===== src/rtl/keypad_scanner.sv =====
// keypad_scanner: strobes a 4x4 active-low key matrix one column at a time, reads the rows back
// through a 2-flop synchronizer, debounces one key and hands its code {row,col} to a consumer
// through a single-entry valid/ack buffer with a sticky overrun flag.
// Optional build macro KEYPAD_REPEAT_EN adds typematic auto-repeat while a key stays held.
module keypad_scanner #(
  parameter int unsigned SCAN_DIV    = 65536,
  parameter int unsigned DEB_CNT     = 4,
  parameter int unsigned REPEAT_DLY  = 250,
  parameter int unsigned REPEAT_RATE = 60
) (
  input  logic       clk_i,
  input  logic       rst_ni,
  input  logic [3:0] row_i,
  output logic [3:0] col_o,
  input  logic       key_ack_i,
  output logic [3:0] key_code_o,
  output logic       key_valid_o,
  output logic       key_held_o,
  output logic       overrun_o
);

  localparam int unsigned PreW = (SCAN_DIV > 1) ? $clog2(SCAN_DIV) : 1;
  localparam int unsigned DebW = $clog2(DEB_CNT + 1);

  typedef enum logic [1:0] {StScan, StDebounce, StPressed, StRelease} state_e;

  state_e      state_q, state_d;
  logic [3:0]  row_s1_q, rs_q;
  logic [PreW-1:0] presc_q, presc_d;
  logic [1:0]  col_idx_q;
  logic        col_on_q;
  logic [3:0]  pat_q, pat_d;
  logic [DebW-1:0] deb_q, deb_d, deb_inc;
  logic [3:0]  key_code_q, key_code_d;
  logic        key_valid_q, key_valid_d;
  logic        key_held_q, key_held_d;
  logic        overrun_q, overrun_d;

  logic        tick, rs_idle, deb_done;
  logic        emit, col_adv, held_set, held_clr;
  logic [1:0]  row_idx;
  logic [3:0]  code_new;

  assign tick     = (presc_q == PreW'(SCAN_DIV - 1));
  assign rs_idle  = (rs_q == 4'hF);
  assign deb_inc  = deb_q + DebW'(1);
  assign deb_done = (deb_inc == DebW'(DEB_CNT));
  assign presc_d  = tick ? '0 : presc_q + PreW'(1);

`ifdef KEYPAD_REPEAT_EN
  localparam int unsigned RptMax = (REPEAT_DLY > REPEAT_RATE) ? REPEAT_DLY : REPEAT_RATE;
  localparam int unsigned RptW   = $clog2(RptMax + 1);
  logic [RptW-1:0] rpt_q, rpt_d, rpt_inc;
  // Set once the first (long-delay) repeat has fired for the current hold.
  logic            rpt_first_q, rpt_first_d;
  assign rpt_inc = rpt_q + RptW'(1);
`else
  // Repeat timing is unused without auto-repeat.
  logic unused_rpt_cfg;
  assign unused_rpt_cfg = ^{REPEAT_DLY, REPEAT_RATE};
`endif

  // Lowest-index low row of the captured pattern selects the row part of the code.
  always_comb begin
    row_idx = 2'd3;
    if (!pat_q[0])      row_idx = 2'd0;
    else if (!pat_q[1]) row_idx = 2'd1;
    else if (!pat_q[2]) row_idx = 2'd2;
    code_new = {row_idx, col_idx_q};
  end

  // Column strobe: nothing driven until the first clock after reset.
  always_comb begin
    col_o = 4'hF;
    if (col_on_q) begin
      unique case (col_idx_q)
        2'd0:    col_o = 4'b1110;
        2'd1:    col_o = 4'b1101;
        2'd2:    col_o = 4'b1011;
        default: col_o = 4'b0111;
      endcase
    end
  end

  // FSM state register.
  always_ff @(posedge clk_i) begin
    if (!rst_ni) state_q <= StScan;
    else         state_q <= state_d;
  end

  // FSM next-state: all transitions happen on the scan tick only.
  always_comb begin
    state_d = state_q;
    if (tick) begin
      unique case (state_q)
        StScan:     if (!rs_idle) state_d = StDebounce;
        StDebounce: begin
          if (rs_q != pat_q) state_d = StScan;
          else if (deb_done) state_d = StPressed;
        end
        StPressed:  if (rs_idle) state_d = StRelease;
        StRelease: begin
          if (!rs_idle)      state_d = StPressed;
          else if (deb_done) state_d = StScan;
        end
        default:    state_d = StScan;
      endcase
    end
  end

  // FSM outputs: debounce bookkeeping, column advance, key events.
  always_comb begin
    pat_d    = pat_q;
    deb_d    = deb_q;
    col_adv  = 1'b0;
    emit     = 1'b0;
    held_set = 1'b0;
    held_clr = 1'b0;
`ifdef KEYPAD_REPEAT_EN
    rpt_d       = rpt_q;
    rpt_first_d = rpt_first_q;
`endif
    if (tick) begin
      unique case (state_q)
        StScan: begin
          if (rs_idle) begin
            col_adv = 1'b1;
          end else begin
            pat_d = rs_q;
            deb_d = DebW'(1);
          end
        end
        StDebounce: begin
          if (rs_q == pat_q) begin
            deb_d = deb_inc;
            if (deb_done) begin
              emit     = 1'b1;
              held_set = 1'b1;
`ifdef KEYPAD_REPEAT_EN
              rpt_d       = '0;
              rpt_first_d = 1'b0;
`endif
            end
          end
        end
        StPressed: begin
          if (rs_idle) begin
            deb_d = DebW'(1);
`ifdef KEYPAD_REPEAT_EN
            rpt_d       = '0;
            rpt_first_d = 1'b0;
`endif
          end else begin
`ifdef KEYPAD_REPEAT_EN
            rpt_d = rpt_inc;
            if ((!rpt_first_q && rpt_inc == RptW'(REPEAT_DLY)) ||
                (rpt_first_q && rpt_inc == RptW'(REPEAT_RATE))) begin
              emit        = 1'b1;
              rpt_d       = '0;
              rpt_first_d = 1'b1;
            end
`endif
          end
        end
        StRelease: begin
          if (rs_idle) begin
            deb_d = deb_inc;
            if (deb_done) begin
              held_clr = 1'b1;
              col_adv  = 1'b1;
            end
          end else begin
`ifdef KEYPAD_REPEAT_EN
            rpt_d = '0;  // bounce back to held: restart repeat timing
`endif
          end
        end
        default: ;
      endcase
    end
  end

  // Output buffer: a new event overwrites only if the slot is free or acknowledged this cycle.
  always_comb begin
    key_code_d  = key_code_q;
    key_valid_d = key_valid_q;
    overrun_d   = overrun_q;
    key_held_d  = key_held_q;
    if (held_set)      key_held_d = 1'b1;
    else if (held_clr) key_held_d = 1'b0;
    if (emit) begin
      if (!key_valid_q || key_ack_i) begin
        key_code_d  = code_new;
        key_valid_d = 1'b1;
      end else begin
        overrun_d = 1'b1;
      end
    end else if (key_ack_i && key_valid_q) begin
      key_valid_d = 1'b0;
      overrun_d   = 1'b0;
    end
  end

  // Datapath registers: synchronizer, prescaler, column, debounce, output buffer.
  always_ff @(posedge clk_i) begin
    if (!rst_ni) begin
      row_s1_q    <= 4'hF;
      rs_q        <= 4'hF;
      presc_q     <= '0;
      col_idx_q   <= 2'd0;
      col_on_q    <= 1'b0;
      pat_q       <= 4'hF;
      deb_q       <= '0;
      key_code_q  <= 4'h0;
      key_valid_q <= 1'b0;
      key_held_q  <= 1'b0;
      overrun_q   <= 1'b0;
    end else begin
      row_s1_q    <= row_i;
      rs_q        <= row_s1_q;
      presc_q     <= presc_d;
      col_idx_q   <= col_idx_q + {1'b0, col_adv};
      col_on_q    <= 1'b1;
      pat_q       <= pat_d;
      deb_q       <= deb_d;
      key_code_q  <= key_code_d;
      key_valid_q <= key_valid_d;
      key_held_q  <= key_held_d;
      overrun_q   <= overrun_d;
    end
  end

`ifdef KEYPAD_REPEAT_EN
  // Auto-repeat counters.
  always_ff @(posedge clk_i) begin
    if (!rst_ni) begin
      rpt_q       <= '0;
      rpt_first_q <= 1'b0;
    end else begin
      rpt_q       <= rpt_d;
      rpt_first_q <= rpt_first_d;
    end
  end
`endif

  assign key_code_o  = key_code_q;
  assign key_valid_o = key_valid_q;
  assign key_held_o  = key_held_q;
  assign overrun_o   = overrun_q;

endmodule


===== config.mk =====
export PLATFORM = ihp-sg13g2
export DESIGN_NAME = keypad_scanner
export DESIGN_NICKNAME = d
export VERILOG_FILES = /design/src/rtl/keypad_scanner.sv
export SDC_FILE = /design/constraint.sdc
export NUM_CORES = 1
export LEC_CHECK = 0
export BUFFER_PORTS_ARGS = -buffer_cell sg13g2_buf_2
export CAP_MARGIN = 20
export CORE_ASPECT_RATIO = 0.9
export CORE_MARGIN = 24
export CORE_UTILIZATION = 40
export DETAILED_ROUTE_END_ITERATION = 10
export GPL_ROUTABILITY_DRIVEN = 0
export SLEW_MARGIN = 10
export SYNTH_ARGS = -nofsm -noshare
export SYNTH_HDL_FRONTEND = slang
export SYNTH_SLANG_ARGS = --single-unit

===== constraint.sdc =====
create_clock -name clk_i -period 2.1 [get_ports clk_i]
set_clock_uncertainty 0.1 [all_clocks]
set_input_delay 0.21 -clock clk_i [delete_from_list [all_inputs] [get_ports clk_i]]
set_output_delay 0.21 -clock clk_i [all_outputs]
set_load 0.02 [all_outputs]

===== ihp-sg13g2_excerpts/config.mk =====
# Excerpt of ihp-sg13g2/config.mk
# A value set with ?= is a default, which the design's own settings replace.
export DONT_USE_CELLS += \
sg13g2_lgcp_1 \
sg13g2_sighold \
sg13g2_slgcp_1 \
sg13g2_dfrbp_2
export IO_PLACER_V ?= Metal2
export IO_PLACER_H ?= Metal3
export CORE_MARGIN ?= 17.5
export PLACE_DENSITY ?= 0.65
export MIN_ROUTING_LAYER    ?= Metal2
export MAX_ROUTING_LAYER    ?= Metal5

===== ihp-sg13g2_excerpts/tech.lef =====
# Excerpt of ihp-sg13g2/lef/sg13g2_tech.lef
LAYER Metal2
  TYPE ROUTING ;
  DIRECTION VERTICAL ;
  PITCH 0.48 ;
  WIDTH 0.20 ;
END Metal2
LAYER Metal3
  TYPE ROUTING ;
  DIRECTION HORIZONTAL ;
  PITCH 0.42 ;
  WIDTH 0.20 ;
END Metal3
LAYER Metal4
  TYPE ROUTING ;
  DIRECTION VERTICAL ;
  PITCH 0.48 ;
  WIDTH 0.20 ;
END Metal4
LAYER Metal5
  TYPE ROUTING ;
  DIRECTION HORIZONTAL ;
  PITCH 0.42 ;
  WIDTH 0.20 ;
END Metal5
# Excerpt of ihp-sg13g2/lef/sg13g2_stdcell.lef
SITE CoreSite
  CLASS CORE ;
  SIZE 0.48 BY 3.78 ;
END CoreSite

===== ihp-sg13g2_excerpts/setRC.tcl =====
# Excerpt of ihp-sg13g2/setRC.tcl
# Resistance in kohm and capacitance in pF, per um of wire. Final timing uses extracted values instead.
set_layer_rc -layer Metal2 -resistance 2.53519E-03 -capacitance 1.69121E-04
set_layer_rc -layer Metal3 -resistance 1.54329E-03 -capacitance 1.82832E-04
set_layer_rc -layer Metal4 -resistance 6.31424E-04 -capacitance 1.66454E-04
set_layer_rc -layer Metal5 -resistance 6.84051E-04 -capacitance 8.57431E-05
set_wire_rc -signal -resistance 2.07259E-03 -capacitance 1.73072E-04
set_wire_rc -clock -resistance 2.48603E-03 -capacitance 1.44812E-04

===== ihp-sg13g2_excerpts/cells.lib =====
/* An excerpt, not the whole library; the values are those that the flow read. It holds, for a
   selection of cell families, the type with the most instances after synthesis of run 1. Some cells
   of the worst setup path after synthesis of run 1 are included. Delay tables are given for some
   arcs of that path, cut to the rows and columns near its slews and loads. Where several tables fit
   an arc's edges, the slowest sets its delay; tables that set no delay on this path are left out.
   Further tables are examples, with their first few index points only. Other cells, attributes and
   tables are omitted. */
/* ihp-sg13g2/lib/sg13g2_stdcell_typ_1p20V_25C.lib */
library (sg13g2_stdcell_typ_1p20V_25C) {
  delay_model : table_lookup;
  capacitive_load_unit (1,pf);
  leakage_power_unit : "1pW";
  time_unit : "1ns";
  voltage_unit : "1V";
  input_threshold_pct_fall : 50;
  input_threshold_pct_rise : 50;
  nom_temperature : 25;
  nom_voltage : 1.2;
  output_threshold_pct_fall : 50;
  output_threshold_pct_rise : 50;
  slew_lower_threshold_pct_fall : 20;
  slew_lower_threshold_pct_rise : 20;
  slew_upper_threshold_pct_fall : 80;
  slew_upper_threshold_pct_rise : 80;
  operating_conditions (sg13g2_stdcell_typ_1p20V_25C) {
    process : 1;
    temperature : 25;
    voltage : 1.2;
  }
  lu_table_template (TIMING_DELAY_7x7ds1) {
    variable_1 : input_net_transition;
    variable_2 : total_output_net_capacitance;
  }
  power_lut_template (passive_POWER_7x1ds1) {
    variable_1 : input_transition_time;
  }
  cell (sg13g2_dfrbpq_1) {
    area : 48.9888;
    cell_leakage_power : 510.516;
    pin (Q) {
      direction : "output";
      function : "IQ";
      timing () {
        related_pin : "CLK";
        timing_sense : non_unate;
        timing_type : rising_edge;
        cell_rise (TIMING_DELAY_7x7ds1) {
          index_1 ("0.0186, 0.0966");
          index_2 ("0.001, 0.0234");
          values ( \
            "0.156312, 0.221556", \
            "0.193883, 0.259702" \
          );
        }
      }
    }
    pin (CLK) {
      direction : "input";
      capacitance : 0.00276968;
      rise_capacitance : 0.00296935;
      fall_capacitance : 0.00253673;
      internal_power () {
        rise_power (passive_POWER_7x1ds1) {
          index_1 ("0.0186, 0.0966, 0.174");
          values ( \
            "0.0110468, 0.0106605, 0.0106869" \
          );
        }
      }
    }
    pin (D) {
      direction : "input";
      capacitance : 0.00141962;
      rise_capacitance : 0.00140953;
      fall_capacitance : 0.00142972;
    }
    pin (RESET_B) {
      direction : "input";
      capacitance : 0.00508666;
      rise_capacitance : 0.00509659;
      fall_capacitance : 0.00507838;
    }
    ff (IQ,IQN) {
      clear : "RESET_B'";
      clocked_on : "CLK";
      next_state : "D";
    }
  }
  cell (sg13g2_mux2_1) {
    area : 18.144;
    pin (X) {
      direction : "output";
      function : "(!S*A0)+(S*A1)";
      timing () {
        related_pin : "S";
        timing_sense : negative_unate;
        timing_type : combinational;
        when : "(A0 * !A1)";
        cell_rise (TIMING_DELAY_7x7ds1) {
          index_1 ("0.0186, 0.0966");
          index_2 ("0.001, 0.0234");
          values ( \
            "0.115562, 0.184804", \
            "0.148863, 0.218209" \
          );
        }
      }
    }
    pin (A0) {
      direction : "input";
      capacitance : 0.00278055;
      rise_capacitance : 0.00282301;
      fall_capacitance : 0.00273808;
    }
    pin (A1) {
      direction : "input";
      capacitance : 0.00288461;
      rise_capacitance : 0.0029269;
      fall_capacitance : 0.00284232;
    }
    pin (S) {
      direction : "input";
      capacitance : 0.00505031;
      rise_capacitance : 0.00509659;
      fall_capacitance : 0.00500403;
    }
  }
  cell (sg13g2_nand2b_1) {
    area : 9.072;
    cell_leakage_power : 128.618;
    pin (Y) {
      direction : "output";
      function : "!(!A_N*B)";
    }
    pin (A_N) {
      direction : "input";
      capacitance : 0.00224218;
      rise_capacitance : 0.0022721;
      fall_capacitance : 0.00221226;
    }
    pin (B) {
      direction : "input";
      capacitance : 0.00302537;
      rise_capacitance : 0.00314371;
      fall_capacitance : 0.00290704;
    }
  }
  cell (sg13g2_nand2b_2) {
    area : 14.5152;
    pin (Y) {
      direction : "output";
      function : "!(!A_N*B)";
      timing () {
        related_pin : "A_N";
        timing_sense : positive_unate;
        timing_type : combinational;
        cell_fall (TIMING_DELAY_7x7ds1) {
          index_1 ("0.0966, 0.174, 0.3294, 0.6408");
          index_2 ("0.001, 0.0468, 0.078");
          values ( \
            "0.122387, 0.226631, 0.293458", \
            "0.148539, 0.254066, 0.320917", \
            "0.18721, 0.295218, 0.362141", \
            "0.240283, 0.354225, 0.421262" \
          );
        }
      }
    }
    pin (A_N) {
      direction : "input";
      capacitance : 0.00219968;
      rise_capacitance : 0.00223209;
      fall_capacitance : 0.00216728;
    }
    pin (B) {
      direction : "input";
      capacitance : 0.00561566;
      rise_capacitance : 0.00570838;
      fall_capacitance : 0.00552294;
    }
  }
  cell (sg13g2_nand4_1) {
    area : 10.8864;
    pin (Y) {
      direction : "output";
      function : "!(A*B*C*D)";
      timing () {
        related_pin : "A";
        timing_sense : negative_unate;
        timing_type : combinational;
        cell_fall (TIMING_DELAY_7x7ds1) {
          index_1 ("0.0186, 0.0966, 0.174, 0.3294");
          index_2 ("0.001, 0.0234, 0.039");
          values ( \
            "0.0571422, 0.23621, 0.358715", \
            "0.0832838, 0.269501, 0.392465", \
            "0.101703, 0.302745, 0.426483", \
            "0.128065, 0.362824, 0.492718" \
          );
        }
      }
    }
    pin (A) {
      direction : "input";
      capacitance : 0.00287103;
      rise_capacitance : 0.00290247;
      fall_capacitance : 0.00283958;
    }
    pin (B) {
      direction : "input";
      capacitance : 0.00301034;
      rise_capacitance : 0.00310698;
      fall_capacitance : 0.00291369;
    }
    pin (C) {
      direction : "input";
      capacitance : 0.00302907;
      rise_capacitance : 0.00313842;
      fall_capacitance : 0.00291972;
    }
    pin (D) {
      direction : "input";
      capacitance : 0.00299934;
      rise_capacitance : 0.00312127;
      fall_capacitance : 0.00287742;
    }
  }
  cell (sg13g2_nor2_1) {
    area : 7.2576;
    cell_leakage_power : 82.9235;
    pin (Y) {
      direction : "output";
      function : "!(A+B)";
    }
    pin (A) {
      direction : "input";
      capacitance : 0.00304068;
      rise_capacitance : 0.00301218;
      fall_capacitance : 0.00306918;
    }
    pin (B) {
      direction : "input";
      capacitance : 0.00291906;
      rise_capacitance : 0.00299277;
      fall_capacitance : 0.00284534;
    }
  }
  cell (sg13g2_nor4_2) {
    area : 21.7728;
    pin (Y) {
      direction : "output";
      function : "!(A+B+C+D)";
      timing () {
        related_pin : "A";
        timing_sense : negative_unate;
        timing_type : combinational;
        cell_rise (TIMING_DELAY_7x7ds1) {
          index_1 ("0.174, 0.3294, 0.6408");
          index_2 ("0.001, 0.0468");
          values ( \
            "0.153314, 0.431654", \
            "0.175937, 0.465974", \
            "0.202236, 0.523651" \
          );
        }
      }
    }
    pin (A) {
      direction : "input";
      capacitance : 0.00575888;
      rise_capacitance : 0.00569235;
      fall_capacitance : 0.0058254;
    }
    pin (B) {
      direction : "input";
      capacitance : 0.00571716;
      rise_capacitance : 0.00569981;
      fall_capacitance : 0.0057345;
    }
    pin (C) {
      direction : "input";
      capacitance : 0.00567206;
      rise_capacitance : 0.00570015;
      fall_capacitance : 0.00564397;
    }
    pin (D) {
      direction : "input";
      capacitance : 0.00553397;
      rise_capacitance : 0.00571868;
      fall_capacitance : 0.00534926;
    }
  }
  cell (sg13g2_o21ai_1) {
    area : 9.072;
    cell_leakage_power : 126.64;
    pin (Y) {
      direction : "output";
      function : "!((A1+A2)*B1)";
    }
    pin (A1) {
      direction : "input";
      capacitance : 0.00337155;
      rise_capacitance : 0.00346418;
      fall_capacitance : 0.00327892;
    }
    pin (A2) {
      direction : "input";
      capacitance : 0.0033406;
      rise_capacitance : 0.00352754;
      fall_capacitance : 0.00315366;
    }
    pin (B1) {
      direction : "input";
      capacitance : 0.00320963;
      rise_capacitance : 0.00329962;
      fall_capacitance : 0.00311964;
    }
  }
  cell (sg13g2_xnor2_1) {
    area : 14.5152;
    cell_leakage_power : 194.767;
    pin (Y) {
      direction : "output";
      function : "!(A^B)";
    }
    pin (A) {
      direction : "input";
      capacitance : 0.00562179;
      rise_capacitance : 0.00565498;
      fall_capacitance : 0.0055886;
    }
    pin (B) {
      direction : "input";
      capacitance : 0.00508831;
      rise_capacitance : 0.00510961;
      fall_capacitance : 0.00506701;
    }
  }
}

* Word-level counts from Yosys, hierarchy flattened
Cells that the tools add are included.
** Storage, ports and cells
- Output and inout bits :: 11
- Input bits :: 7
- Bits in registers :: 43
- Word-level logic and storage cells :: 84
** Cells by class
- Reduce and logical (&&, ||, !) cells :: 14
- Bitwise operators :: 2
- Multiplexer cells :: 35
- Equality and inequality tests :: 18
- Add/sub/neg operators :: 3
** Operators with widths (count)
- $mux W1 :: 18
- $add A16 B1 Y16 const B :: 1
- $eq A16 B16 Y1 const B :: 1
- $mux W2 :: 8
- $mux W3 :: 4
- $pmux W3 S4 :: 1
- $pmux W4 S3 :: 1
- $ne A2 B2 Y1 const B :: 5
- $reduce_and A5 Y1 :: 2
- $pmux W2 S4 :: 1
- $eq A2 B2 Y1 const B :: 3
- $ne A3 B3 Y1 const B :: 2
- $reduce_and A2 Y1 :: 3
- $eq A2 B1 Y1 const B :: 2
- $eq A4 B4 Y1 :: 1
- $eq A4 B4 Y1 const B :: 1
- $logic_not A2 Y1 :: 2
- $mux W4 :: 1
- $ne A4 B4 Y1 :: 1
- $reduce_bool A2 Y1 :: 2
- $add A3 B1 Y3 const B :: 1
- $eq A3 B3 Y1 const B :: 1
- $reduce_and A3 Y1 :: 1
- $add A2 B1 Y2 :: 1
- 7 further kinds :: 8

* Logic depth before layout (Yosys ltp)
Gate-level depths: netlist of run 1.
- Depth after elaboration :: 8
- Mapped depth :: 6
- Gate-level depth less buffers :: 5

* Worst setup path after synthesis of run 1
No wires, ideal clock.
- Path type :: register to register
- Start point :: register presc_q[0]
- End point :: register key_code_q[1], in the netlist key_code_o[1]
- Arrival time :: 1.317 ns
- Data required time :: 1.882 ns
- Buffers on the path :: 0
- Cell stages (with the launch flop) :: 6
- Period minus slack after synthesis :: 1.535 ns
- Library setup time :: 0.118 ns
- Path slack :: 0.565 ns
- Cells stage by stage :: dfrbpq_1 -> nand4_1 -> nor4_2 -> nand4_1 -> nand2b_2 -> mux2_1
** On the way
- Cells in the longest elaborated chain, start to end :: 3
** RTL lines
- start, declared :: RTL line 29 : logic [PreW-1:0] presc_q, presc_d;
- start signal, assigned :: RTL line 221 : presc_q <= presc_d;
- $eq A16 B16 Y1 :: RTL line 44 : assign tick = (presc_q == PreW'(SCAN_DIV - 1));
- $mux W1 :: RTL line 123 : if (tick) begin
- $reduce_and A2 Y1 (no line)
- end signal, assigned :: RTL line 226 : key_code_q <= key_code_d;
- end, declared :: RTL line 34 : logic [3:0] key_code_q, key_code_d;
Every way passes these cells.
A chain may end at the register's enable or synchronous reset.

* Final worst setup path of run 1
- Start point :: register presc_q[1]
- End point :: register pat_q[2]
** On the way
- Cells in the longest elaborated chain, start to end :: 2
** RTL lines
- $eq A16 B16 Y1 :: RTL line 44
- $reduce_and A3 Y1 (no line)
- end signal, assigned :: RTL line 224 : pat_q <= pat_d;
- end, declared :: RTL line 32 : logic [3:0] pat_q, pat_d;
Every way passes these cells.

* Use of the excerpt's cells after synthesis of run 1
** Instances and area
- dfrbpq_1 :: count 43, total area 2106.5 µm²
- nor2_1 :: count 27, total area 196.0 µm²
- nand2b_1 :: count 16, total area 145.2 µm²
- nand4_1 :: count 15, total area 163.3 µm²
- o21ai_1 :: count 12, total area 108.9 µm²
- xnor2_1 :: count 11, total area 159.7 µm²
- mux2_1 :: count 7, total area 127.0 µm²
- nor4_2 :: count 1, total area 21.8 µm²
- nand2b_2 :: count 1, total area 14.5 µm²
- types not in the excerpt (17) :: count 93, total area 870.9 µm²
- total :: count 226, total area 3913.7 µm²

* Cell delays on the worst setup path before layout of run 1
No wires, ideal clock.
** Start of the path
- Path type :: register to register
- Launch clock arrival :: 0.0000 ns
** Arc by arc
- dfrbpq_1 :: timing arc CLK->Q, transitions rise->rise, input transition 0.0000 ns, load 0.0174 pF, cell delay 0.1951 ns
- nand4_1 :: timing arc A->Y, transitions rise->fall, input transition 0.0802 ns, load 0.0230 pF, cell delay 0.2594 ns
- nor4_2 :: timing arc A->Y, transitions fall->rise, input transition 0.2805 ns, load 0.0168 pF, cell delay 0.2676 ns
- nand4_1 :: timing arc A->Y, transitions rise->fall, input transition 0.2110 ns, load 0.0174 pF, cell delay 0.2614 ns
- nand2b_2 :: timing arc A_N->Y, transitions fall->fall, input transition 0.2416 ns, load 0.0148 pF, cell delay 0.1976 ns
- mux2_1 :: timing arc S->X, transitions fall->rise, input transition 0.0630 ns, load 0.0014 pF, cell delay 0.1358 ns
** End of the path
- Arrival time :: 1.3168 ns
- Data required time :: 1.8823 ns
- Path slack :: 0.5654 ns

==> results.py, run 1 <==
metrics = {
    "floorplan": {
        "ios": 18,
        "core-area_sq_mm": 0.00945,
        "die_x_microns": 152,
        "design.die.area_sq_mm": 0.0216,
        "rows": 24,
        "die_height_microns": 142,
        "num_tap_cells": 0,
        "initial_core_util_pct": 41.4,
    },
    "sta": {
        "drv_fanout": 0,
        "timing.setup.tns_ns": 0,
        "fmax_mhz": 626,
        "finalHoldViolCount": 0,
        "setup_viol_count_final": 0,
        "final-max-slew-violation-count": 0,
        "post-route-period-util_pct": 76.0,
        "timing.max_slew.rel_slack_pct": 82.6,
        "final.min_clock_period_ns": 1.60,
        "timing_worst_slew_pin_value_ns": 0.437,
        "unrepaired_setup_endpoints_after_global_routing": "no",
    },
    "layout": {
        "final_layout_size_suffix_gt1_share_pct": 9.30,
        "fillerInstances": 560,
        "utilization_pct": 48.2,
        "final_cells": 301,
        "flow.area_growth_from_synthesis_pct": 16.4,
        "n_diodes": 0,
        "nNetsFinal": 305,
    },
    "grt": {
        "first_pass_grt_wire_length_microns": 9180,
        "via_count_of_the_first_global_routing_pass": 1609,
        "grt_start_max_net_pins": 9,
        "globalRouteOverflowTotal": 0,
        "grt.total_usage_pct": 3.76,
        "initial_antenna_violation_count": 0,
    },
    "setup_path": {
        "reg2reg_to": "pat_q[2]$_SDFFE_PN1P_",
        "reg2regPathDepth": 6,
        "crit_path_max_fanout": 6,
        "arrival_ns": 1.60,
        "timing_worst_setup_path_type": "reg -> reg",
        "end_kind": "flip-flop",
        "worstReg2RegStart": "presc_q[1]$_SDFF_PP0_",
        "worst-endpoint-required_ns": 2.11,
        "rrSetupSlack_ns": 0.50,
        "cp-start-kind": "flip-flop",
    },
    "cts": {
        "cts-resized-gates": 0,
        "clkSinkCount": 43,
        "cts_setup_buffers": 0,
        "htree_num_levels": 3,
        "insertion_delay_ns": 0.23,
        "cts.clk_slew.worst_paths_ns": 0.04,
        "tritoncts": "built",
        "cts_bufs_inserted": 9,
        "cts_root_buffer": "sg13g2_buf_4",
        "cts_max_path_buffers": 2,
    },
    "logic_synthesis": {
        "post_synth_num_cell_types": 26,
        "synth_area_sq_mm": 0.00391,
        "cell_type_with_the_highest_aggregate_area_in_the_netlist": "sg13g2_dfrbpq_1",
        "yosys.area.top_type_share_pct": 53.8,
        "synth.ff_latch_count": 43,
        "synth.yosys.warnings": 1,
        "synthesis.instances": 226,
        "avgSynthCellArea_sq_um": 17.3,
        "synth.yosys.seq_area_share_pct": 53.8,
        "top_post_synthesis_cells_by_area": "sg13g2_dfrbpq_1, sg13g2_nor2_1, sg13g2_nand4_1",
    },
    "power": {
        "power_density_mw_per_mm2": 329,
        "total_leakage_power_nw": 320,
        "power.total_w": 0.00150,
        "ir_drop_v": 0.00372,
    },
    "detailed_routing": {
        "route.vias.total": 1560,
        "detail_route.wl_per_cell_microns": 18.6,
        "dr_wl_metal4_microns": 37,
        "wl_metal2_microns": 3080,
        "drt-pass1-iter-count": 4,
        "viasPerCell": 5.18,
        "metal3_length_microns": 2470,
        "wl_microns": 5590,
        "drt_initial_violations": 82,
        "drc_errors": 0,
        "drt.antenna.violating_nets": 0,
    },
    "status": {
        "outcome": "completed",
    },
    "hold_path": {
        "whs_path_depth": 2,
        "worst_hold_class": "in -> reg",
        "hold_start": "row_i[0]",
        "whs_endpoint": "row_s1_q[0]$_SDFF_PN1_",
    },
    "place": {
        "place.detailed.hpwl_microns": 4250,
        "portBuffers": 17,
        "placedCellCount": 286,
    },
    "job": {
        "max_cap_viol_count": 0,
    },
}
-- critical path, stage by stage (launching register included) --
cell	delay, ns
sg13g2_dfrbpq_1	0.22
sg13g2_nand4_1	0.11
sg13g2_buf_1	0.14
sg13g2_nor4_2	0.26
sg13g2_nand4_1	0.36
sg13g2_mux2_1	0.20
sg13g2_nand2b_1	0.08
-- cell type report --
class | count | area (sq um) | area share (%)
multi-input combinational | 168 | 1710 | 37.5
clock inverter | 5 | 27.2 | 0.598
tie | 43 | 312 | 6.85
clock buffer | 9 | 131 | 2.87
sequential | 43 | 2110 | 46.3
inverter | 6 | 32.7 | 0.717
timing repair buffer | 27 | 236 | 5.18
-- synthesized netlist by cell type --
cell / count
sg13g2_nand3_1: 13
sg13g2_nor3_1: 6
sg13g2_nand2b_2: 1
sg13g2_a21oi_1: 4
sg13g2_nand3b_1: 2
sg13g2_nand4_1: 15
sg13g2_mux2_1: 7
sg13g2_xor2_1: 8
sg13g2_tiehi: 1
sg13g2_and3_1: 2
sg13g2_nor2b_1: 6
sg13g2_and2_1: 11
sg13g2_nor4_2: 1
sg13g2_nor2_1: 27
sg13g2_xnor2_1: 11
sg13g2_o21ai_1: 12
sg13g2_or2_1: 2
sg13g2_nand2_1: 16
sg13g2_buf_1: 8
sg13g2_inv_1: 6
sg13g2_nand2b_1: 16
sg13g2_a221oi_1: 2
sg13g2_and4_1: 3
sg13g2_dfrbpq_1: 43
sg13g2_nor4_1: 2
sg13g2_or4_1: 1
-- repair_timing --
action                                  4_1_cts  5_1_grt
hold buffers                                  1        0
endpoints found under the hold margin         1        0
endpoints found under the setup margin        0        0
-- sequential cells by signal, indices dropped and copies added (netlist names) --
name         flops
row_s1_q         4
key_code_o       4
pat_q            4
key_valid_o      1
key_held_o       1
state_q          2
overrun_o        1
deb_q            3
presc_q         16
rs_q             4
col_on_q         1
col_idx_q        2
-- logic make-up after synthesis --
logic type      count (synthesis)  synth area share, %
other cells                     1                0.185
simple gates                  124                 28.9
flops                          43                 53.8
compound gates                 18                 4.45
xor+xnor                       19                 7.05
mux                             7                 3.25
buf+inv                        14                 2.32
-- report_power, final --
part           internal [W]  total (W)  switching, W
Sequential          0.00109    0.00110    0.00000579
Clock              0.000164   0.000348      0.000183
Combinational     0.0000188  0.0000503     0.0000315
Total               0.00128    0.00150      0.000220
-- worst max path at each step --
stage / start / to / slack [ns] / cells past startpoint
after floorplan: presc_q[0]$_SDFF_PP0_ / key_code_o[1]$_SDFFE_PN0P_ / 0.57 / 5
after global placement: presc_q[1]$_SDFF_PP0_ / key_code_o[1]$_SDFFE_PN0P_ / 0.55 / 7
after detailed placement: presc_q[0]$_SDFF_PP0_ / pat_q[2]$_SDFFE_PN1P_ / 0.51 / 6
after CTS: presc_q[0]$_SDFF_PP0_ / pat_q[2]$_SDFFE_PN1P_ / 0.50 / 6
after global routing: deb_q[0]$_SDFFE_PN0P_ / key_code_o[2]$_SDFFE_PN0P_ / 0.38 / 6
final: presc_q[1]$_SDFF_PP0_ / pat_q[2]$_SDFFE_PN1P_ / 0.50 / 6
-- metal layers --
metal / up-vias / GRT usage, % / part of all wire [%]
Metal2: 633 / 9.01 / 55
Metal3: 11 / 6.37 / 44
Metal4: 0 / 0 / 0.66
Metal1: 916 / - / -
Metal5: - / 0 / 0
-- placed cells by master, fill, tap and decap left out, drive strengths merged, types with 6 or more instances in the layout --
cell type / count
dfrbpq: 43
tiehi: 43
buf: 35
nor2: 27
nand2b: 17
nand2: 16
nand4: 15
nand3: 13
o21ai: 12
inv: 11
and2: 11
xnor2: 11
xor2: 8
mux2: 7
nor2b: 6
nor3: 6
-- metrics by stage --
step | instance area (sq um) | setup slack, ns | hold WS (ns)
2_1_floorplan | 4220 | 0.565 | 0.142
3_3_place_gp | 4380 | 0.546 | 0.157
3_5_place_dp | 4380 | 0.509 | 0.155
4_1_cts | 4550 | 0.502 | 0.0191
5_1_grt | 4550 | 0.376 | 0.00716
6_report | 4550 | 0.504 | 0.0370
No activity file was read; power rests on OpenSTA's default activity.
==> run 2: changes to the inputs <==
==> constraint.sdc (replaced) <==
create_clock -name clk_i -period 1.4 [get_ports clk_i]
set_clock_uncertainty 0.1 [all_clocks]
set_input_delay 0.14 -clock clk_i [delete_from_list [all_inputs] [get_ports clk_i]]
set_output_delay 0.14 -clock clk_i [all_outputs]
set_load 0.02 [all_outputs]
==> results.py, run 2 (same netlist as run 1, synthesis figures left out) <==
metrics = {
    "grt": {
        "grt.total_usage_pct": 4.00,
        "via_count_of_the_first_global_routing_pass": 1778,
        "initial_antenna_violation_count": 0,
        "grt_start_max_net_pins": 9,
        "first_pass_grt_wire_length_microns": 9970,
        "globalRouteOverflowTotal": 0,
    },
    "sta": {
        "timing.max_slew.rel_slack_pct": 91.1,
        "drv_fanout": 0,
        "hold_worst_slack_ns": 0.0313,
        "timing_worst_slew_pin_value_ns": 0.223,
        "timing.final.ws_setup_ns": 0.101,
        "finalHoldViolCount": 0,
        "final.min_clock_period_ns": 1.30,
        "final-max-slew-violation-count": 0,
        "setup_viol_count_final": 0,
        "post-route-period-util_pct": 92.8,
        "fmax_mhz": 770,
    },
    "detailed_routing": {
        "drt.antenna.violating_nets": 0,
        "wl_metal2_microns": 3440,
        "metal3_length_microns": 2520,
        "drt_initial_violations": 108,
        "drt-pass1-iter-count": 4,
        "drc_errors": 0,
        "wl_microns": 6020,
        "dr_wl_metal4_microns": 54,
        "route.vias.total": 1708,
        "viasPerCell": 5.16,
        "top_layer_used": "Metal4",
        "detail_route.wl_per_cell_microns": 18.2,
    },
    "floorplan": {
        "initial_core_util_pct": 41.4,
        "num_tap_cells": 0,
        "die_height_microns": 142,
        "design.die.area_sq_mm": 0.0216,
        "rows": 24,
        "ios": 18,
        "core-area_sq_mm": 0.00945,
        "die_x_microns": 152,
    },
    "setup_path": {
        "crit_path_max_fanout": 4,
        "reg2regPathDepth": 8,
        "cp-start-kind": "flip-flop",
        "worst-endpoint-required_ns": 1.41,
        "end_kind": "flip-flop",
        "arrival_ns": 1.31,
        "timing_worst_setup_path_type": "reg -> reg",
    },
    "layout": {
        "nNetsFinal": 333,
        "n_diodes": 0,
        "flow.area_growth_from_synthesis_pct": 23.4,
        "largest_register_ff_count": 16,
        "final_cells": 331,
        "fillerInstances": 557,
        "commonest_cells_after_routing_fill_and_taps_aside": "sg13g2_tiehi, sg13g2_dfrbpq_1, sg13g2_buf_1",
        "final_layout_size_suffix_gt1_share_pct": 11.8,
        "utilization_pct": 51.1,
        "mostFrequentLayoutCell": "sg13g2_tiehi",
        "largest_register_by_flop_count": "presc_q",
    },
    "cts": {
        "htree_num_levels": 3,
        "tritoncts": "built",
        "cts_root_buffer": "sg13g2_buf_4",
        "cts_max_path_buffers": 2,
        "insertion_delay_ns": 0.24,
        "clkSinkCount": 43,
        "cts_bufs_inserted": 9,
        "cts.clk_slew.worst_paths_ns": 0.05,
    },
    "power": {
        "total_leakage_power_nw": 306,
        "power_density_mw_per_mm2": 473,
        "power.total_w": 0.00228,
        "ir_drop_v": 0.00440,
    },
    "place": {
        "portBuffers": 17,
        "placedCellCount": 304,
        "place.detailed.hpwl_microns": 4420,
        "preCtsSetupSlack_ns": 0.0182,
    },
    "hold_path": {
        "worst_hold_class": "in -> reg",
        "whs_path_depth": 3,
    },
    "status": {
        "outcome": "completed",
    },
    "job": {
        "max_cap_viol_count": 0,
    },
}
[run 2: layout make-up]
type	count	area (sq um)	area share, %
clock inverter	5	27.2	0.563
tie	43	312	6.46
clock buffer	11	145	3.01
inverter	6	32.7	0.676
sequential	43	2110	43.7
multi-input combinational	168	1720	35.6
timing repair buffer	55	483	9.99
[run 2: through the flow]
stage	cell area, sq um	TNS [ns]
after floorplan	4220	-0.374
after global placement	4520	0
after detailed placement	4520	0
after CTS	4780	0
after global routing	4830	-0.0215
final	4830	0
[run 2: power breakdown]
part	internal (W)	switching, W
clock	0.000263	0.000290
sequential	0.00164	0.00000667
combinational	0.0000348	0.0000515
[run 2: path summary, 6_finish.rpt]
| path | end | startpoint | slack (ns) |
|---|---|---|---|
| worst min-delay path | overrun_o$_SDFFE_PN0P_ | rst_ni | 0.03 |
| worst max-delay path | presc_q[10]$_SDFF_PP0_ | presc_q[3]$_SDFF_PP0_ | 0.10 |
| worst min register to register | rs_q[3]$_SDFF_PN1_ | row_s1_q[3]$_SDFF_PN1_ | 0.17 |
| worst max register to register | presc_q[10]$_SDFF_PP0_ | presc_q[3]$_SDFF_PP0_ | 0.10 |
[run 2: what timing repair did]
item	in CTS	in global routing
setup endpoints to repair	1	19
pin swaps	1	7
cloned	0	0
setup buffers	3	4
hold buffers	4	0
endpoints found under the hold margin	4	0
gates resized for setup	0	6
[run 2: worst max-delay path: stages, from the launching register on]
cell             delay, ns
sg13g2_dfrbpq_1       0.19
sg13g2_nand4_1        0.18
sg13g2_buf_2          0.14
sg13g2_nor3_2         0.09
sg13g2_buf_2          0.11
sg13g2_buf_1          0.08
sg13g2_nand3_1        0.10
sg13g2_xor2_1         0.12
sg13g2_nor2_1         0.07
[run 2: metal layers]
layer / vias up / GRT usage, %
Metal3: 14 / 6.01
Metal2: 721 / 10.6
Metal5: - / 0
Metal4: 0 / 0
Metal1: 973 / -
==> run 3: changes to the inputs <==
--- a/config.mk
+++ b/config.mk
@@ -10,6 +10,7 @@
 export CORE_ASPECT_RATIO = 0.9
 export CORE_MARGIN = 24
 export CORE_UTILIZATION = 40
+export CTS_BUF_LIST = sg13g2_buf_4
 export DETAILED_ROUTE_END_ITERATION = 10
 export GPL_ROUTABILITY_DRIVEN = 0
 export SLEW_MARGIN = 10
==> constraint.sdc (replaced) <==
create_clock -name clk_i -period 1.2 [get_ports clk_i]
set_clock_uncertainty 0.1 [all_clocks]
set_input_delay 0.12 -clock clk_i [delete_from_list [all_inputs] [get_ports clk_i]]
set_output_delay 0.12 -clock clk_i [all_outputs]
set_load 0.02 [all_outputs]
==> results.py, run 3 (same netlist as run 1, synthesis figures left out) <==
metrics = {
    "setup_path": {
        "end_kind": "flip-flop",
        "cp_top_family": "simple AND/OR/NAND/NOR gates",
        "critical_path_cell_sequence": "nand4_1 > nor4_2 > buf_2 > buf_1 > nand2_2 > buf_1 > nor3_2 > mux2_1",
        "worst-path-buf-inv": 3,
        "cp-start-kind": "flip-flop",
        "top_cell_by_count_worst_path": "sg13g2_buf_1",
        "cp_slowest_stage_delay_ns": 0.19,
        "arrival_ns": 1.38,
        "crit_path_max_fanout": 4,
        "timing_worst_setup_path_type": "reg -> reg",
        "timing.critical_path.slowest_stage_cell": "sg13g2_dfrbpq_1",
        "worst-endpoint-required_ns": 1.22,
    },
    "detailed_routing": {
        "detail_route.wl_per_cell_microns": 17.6,
        "viasPerCell": 5.01,
        "route.vias.total": 1753,
        "drt.antenna.violating_nets": 0,
        "drt-pass1-iter-count": 4,
        "drt_initial_violations": 57,
        "wl_microns": 6180,
        "drc_errors": 0,
    },
    "sta": {
        "unrepaired_setup_endpoints_after_global_routing": "yes",
        "timing.max_slew.rel_slack_pct": 93.0,
        "finalHoldViolCount": 0,
        "post-route-period-util_pct": 114,
        "final-max-slew-violation-count": 0,
        "fmax_mhz": 732,
        "final.min_clock_period_ns": 1.37,
        "drv_fanout": 0,
        "setup_viol_count_final": 29,
        "timing.final.ws_setup_ns": -0.166,
        "timing_worst_slew_pin_value_ns": 0.176,
    },
    "floorplan": {
        "initial_core_util_pct": 41.4,
        "design.die.area_sq_mm": 0.0216,
        "ios": 18,
        "num_tap_cells": 0,
        "die_height_microns": 142,
        "rows": 24,
        "die_x_microns": 152,
        "core-area_sq_mm": 0.00945,
    },
    "layout": {
        "largest_register_by_flop_count": "presc_q",
        "final_layout_size_suffix_gt1_share_pct": 16.0,
        "utilization_pct": 53.8,
        "commonest_cells_after_routing_fill_and_taps_aside": "sg13g2_tiehi, sg13g2_buf_1, sg13g2_dfrbpq_1",
        "fillerInstances": 547,
        "n_diodes": 0,
        "largest_register_ff_count": 16,
        "final_cells": 350,
        "nNetsFinal": 352,
        "mostFrequentLayoutCell": "sg13g2_tiehi",
        "flow.area_growth_from_synthesis_pct": 30.0,
    },
    "power": {
        "power_density_mw_per_mm2": 522,
        "total_leakage_power_nw": 293,
        "ir_drop_v": 0.00591,
    },
    "cts": {
        "tritoncts": "built",
        "insertion_delay_ns": 0.23,
        "htree_num_levels": 3,
        "clkSinkCount": 43,
        "cts_root_buffer": "sg13g2_buf_4",
        "cts_max_path_buffers": 2,
        "cts.clk_slew.worst_paths_ns": 0.05,
        "cts_bufs_inserted": 9,
    },
    "grt": {
        "grt.total_usage_pct": 4.17,
        "globalRouteOverflowTotal": 0,
        "via_count_of_the_first_global_routing_pass": 1877,
        "grt_start_max_net_pins": 9,
        "initial_antenna_violation_count": 0,
        "first_pass_grt_wire_length_microns": 10400,
    },
    "status": {
        "outcome": "complete, but fails checks",
        "failed_checks": "negative setup slack",
    },
    "place": {
        "placedCellCount": 322,
        "portBuffers": 17,
        "place.detailed.hpwl_microns": 4680,
    },
    "job": {
        "max_cap_viol_count": 0,
    },
    "hold_path": {
        "worst_hold_class": "in -> reg",
    },
}
-- run 3: final cells by class --
| type | instances | area [sq um] | area share (%) |
|---|---|---|---|
| sequential | 43 | 2110 | 41.5 |
| multi-input combinational | 168 | 1780 | 35.0 |
| timing repair buffer | 74 | 682 | 13.4 |
| tie | 43 | 312 | 6.13 |
| clock buffer | 9 | 131 | 2.57 |
| clock inverter | 7 | 38.1 | 0.749 |
| inverter | 6 | 32.7 | 0.642 |
-- run 3: path summary, 6_finish.rpt --
kind	depth (start not counted)	end	slack, ns	startpoint
worst min-delay path	4	overrun_o$_SDFFE_PN0P_	0.05	key_ack_i
worst max-delay path	8	col_idx_q[1]$_SDFF_PN0_	-0.17	presc_q[11]$_SDFF_PP0_
worst max register to register	8	col_idx_q[1]$_SDFF_PN0_	-0.17	presc_q[11]$_SDFF_PP0_
worst min register to register	1	rs_q[1]$_SDFF_PN1_	0.17	row_s1_q[1]$_SDFF_PN1_
-- run 3: timing repair --
item | 4_1_cts | 5_1_grt
pin swaps | 4 | 9
resized for setup | 6 | 13
setup endpoints to repair | 28 | 31
hold buffers | 5 | 0
endpoints found under the hold margin | 5 | 0
setup buffers | 3 | 4
-- run 3: per-layer routing --
layer | GRT usage [%] | vias to the layer above | wire (microns)
Metal3 | 6.54 | 12 | 2610
Metal1 | - | 1011 | -
Metal4 | 0 | 0 | 41
Metal5 | 0 | - | 0
Metal2 | 10.7 | 730 | 3530
-- run 3: power breakdown --
group	internal, W	total [W]	switching, W
clock	0.000293	0.000620	0.000327
combinational	0.0000493	0.000115	0.0000654
sequential	0.00191	0.00192	0.00000696
total	0.00226	0.00266	0.000400
-- run 3: stage by stage --
stage	hold slack, ns	power [W]	worst slack [ns]	instance area [sq um]	setup TNS (ns)
final	0.0532	0.00266	-0.166	5090	-2.25
after global routing	0.0633	0.00276	-0.243	5090	-5.11
after CTS	0.0204	0.00268	-0.148	4960	-2.58
after detailed placement	0.151	0.00204	-0.141	4660	-2.41
after global placement	0.154	0.00204	-0.154	4660	-2.33
after floorplan	0.0522	0.00201	-0.290	4220	-3.71
-- run 3: worst reg2reg max path, stage delays in order, from the launching register on --
cell	delay (ns)
sg13g2_dfrbpq_1	0.19
sg13g2_nand4_1	0.18
sg13g2_nor4_2	0.15
sg13g2_buf_2	0.12
sg13g2_buf_1	0.08
sg13g2_nand2_2	0.07
sg13g2_buf_1	0.08
sg13g2_nor3_2	0.09
sg13g2_mux2_1	0.18
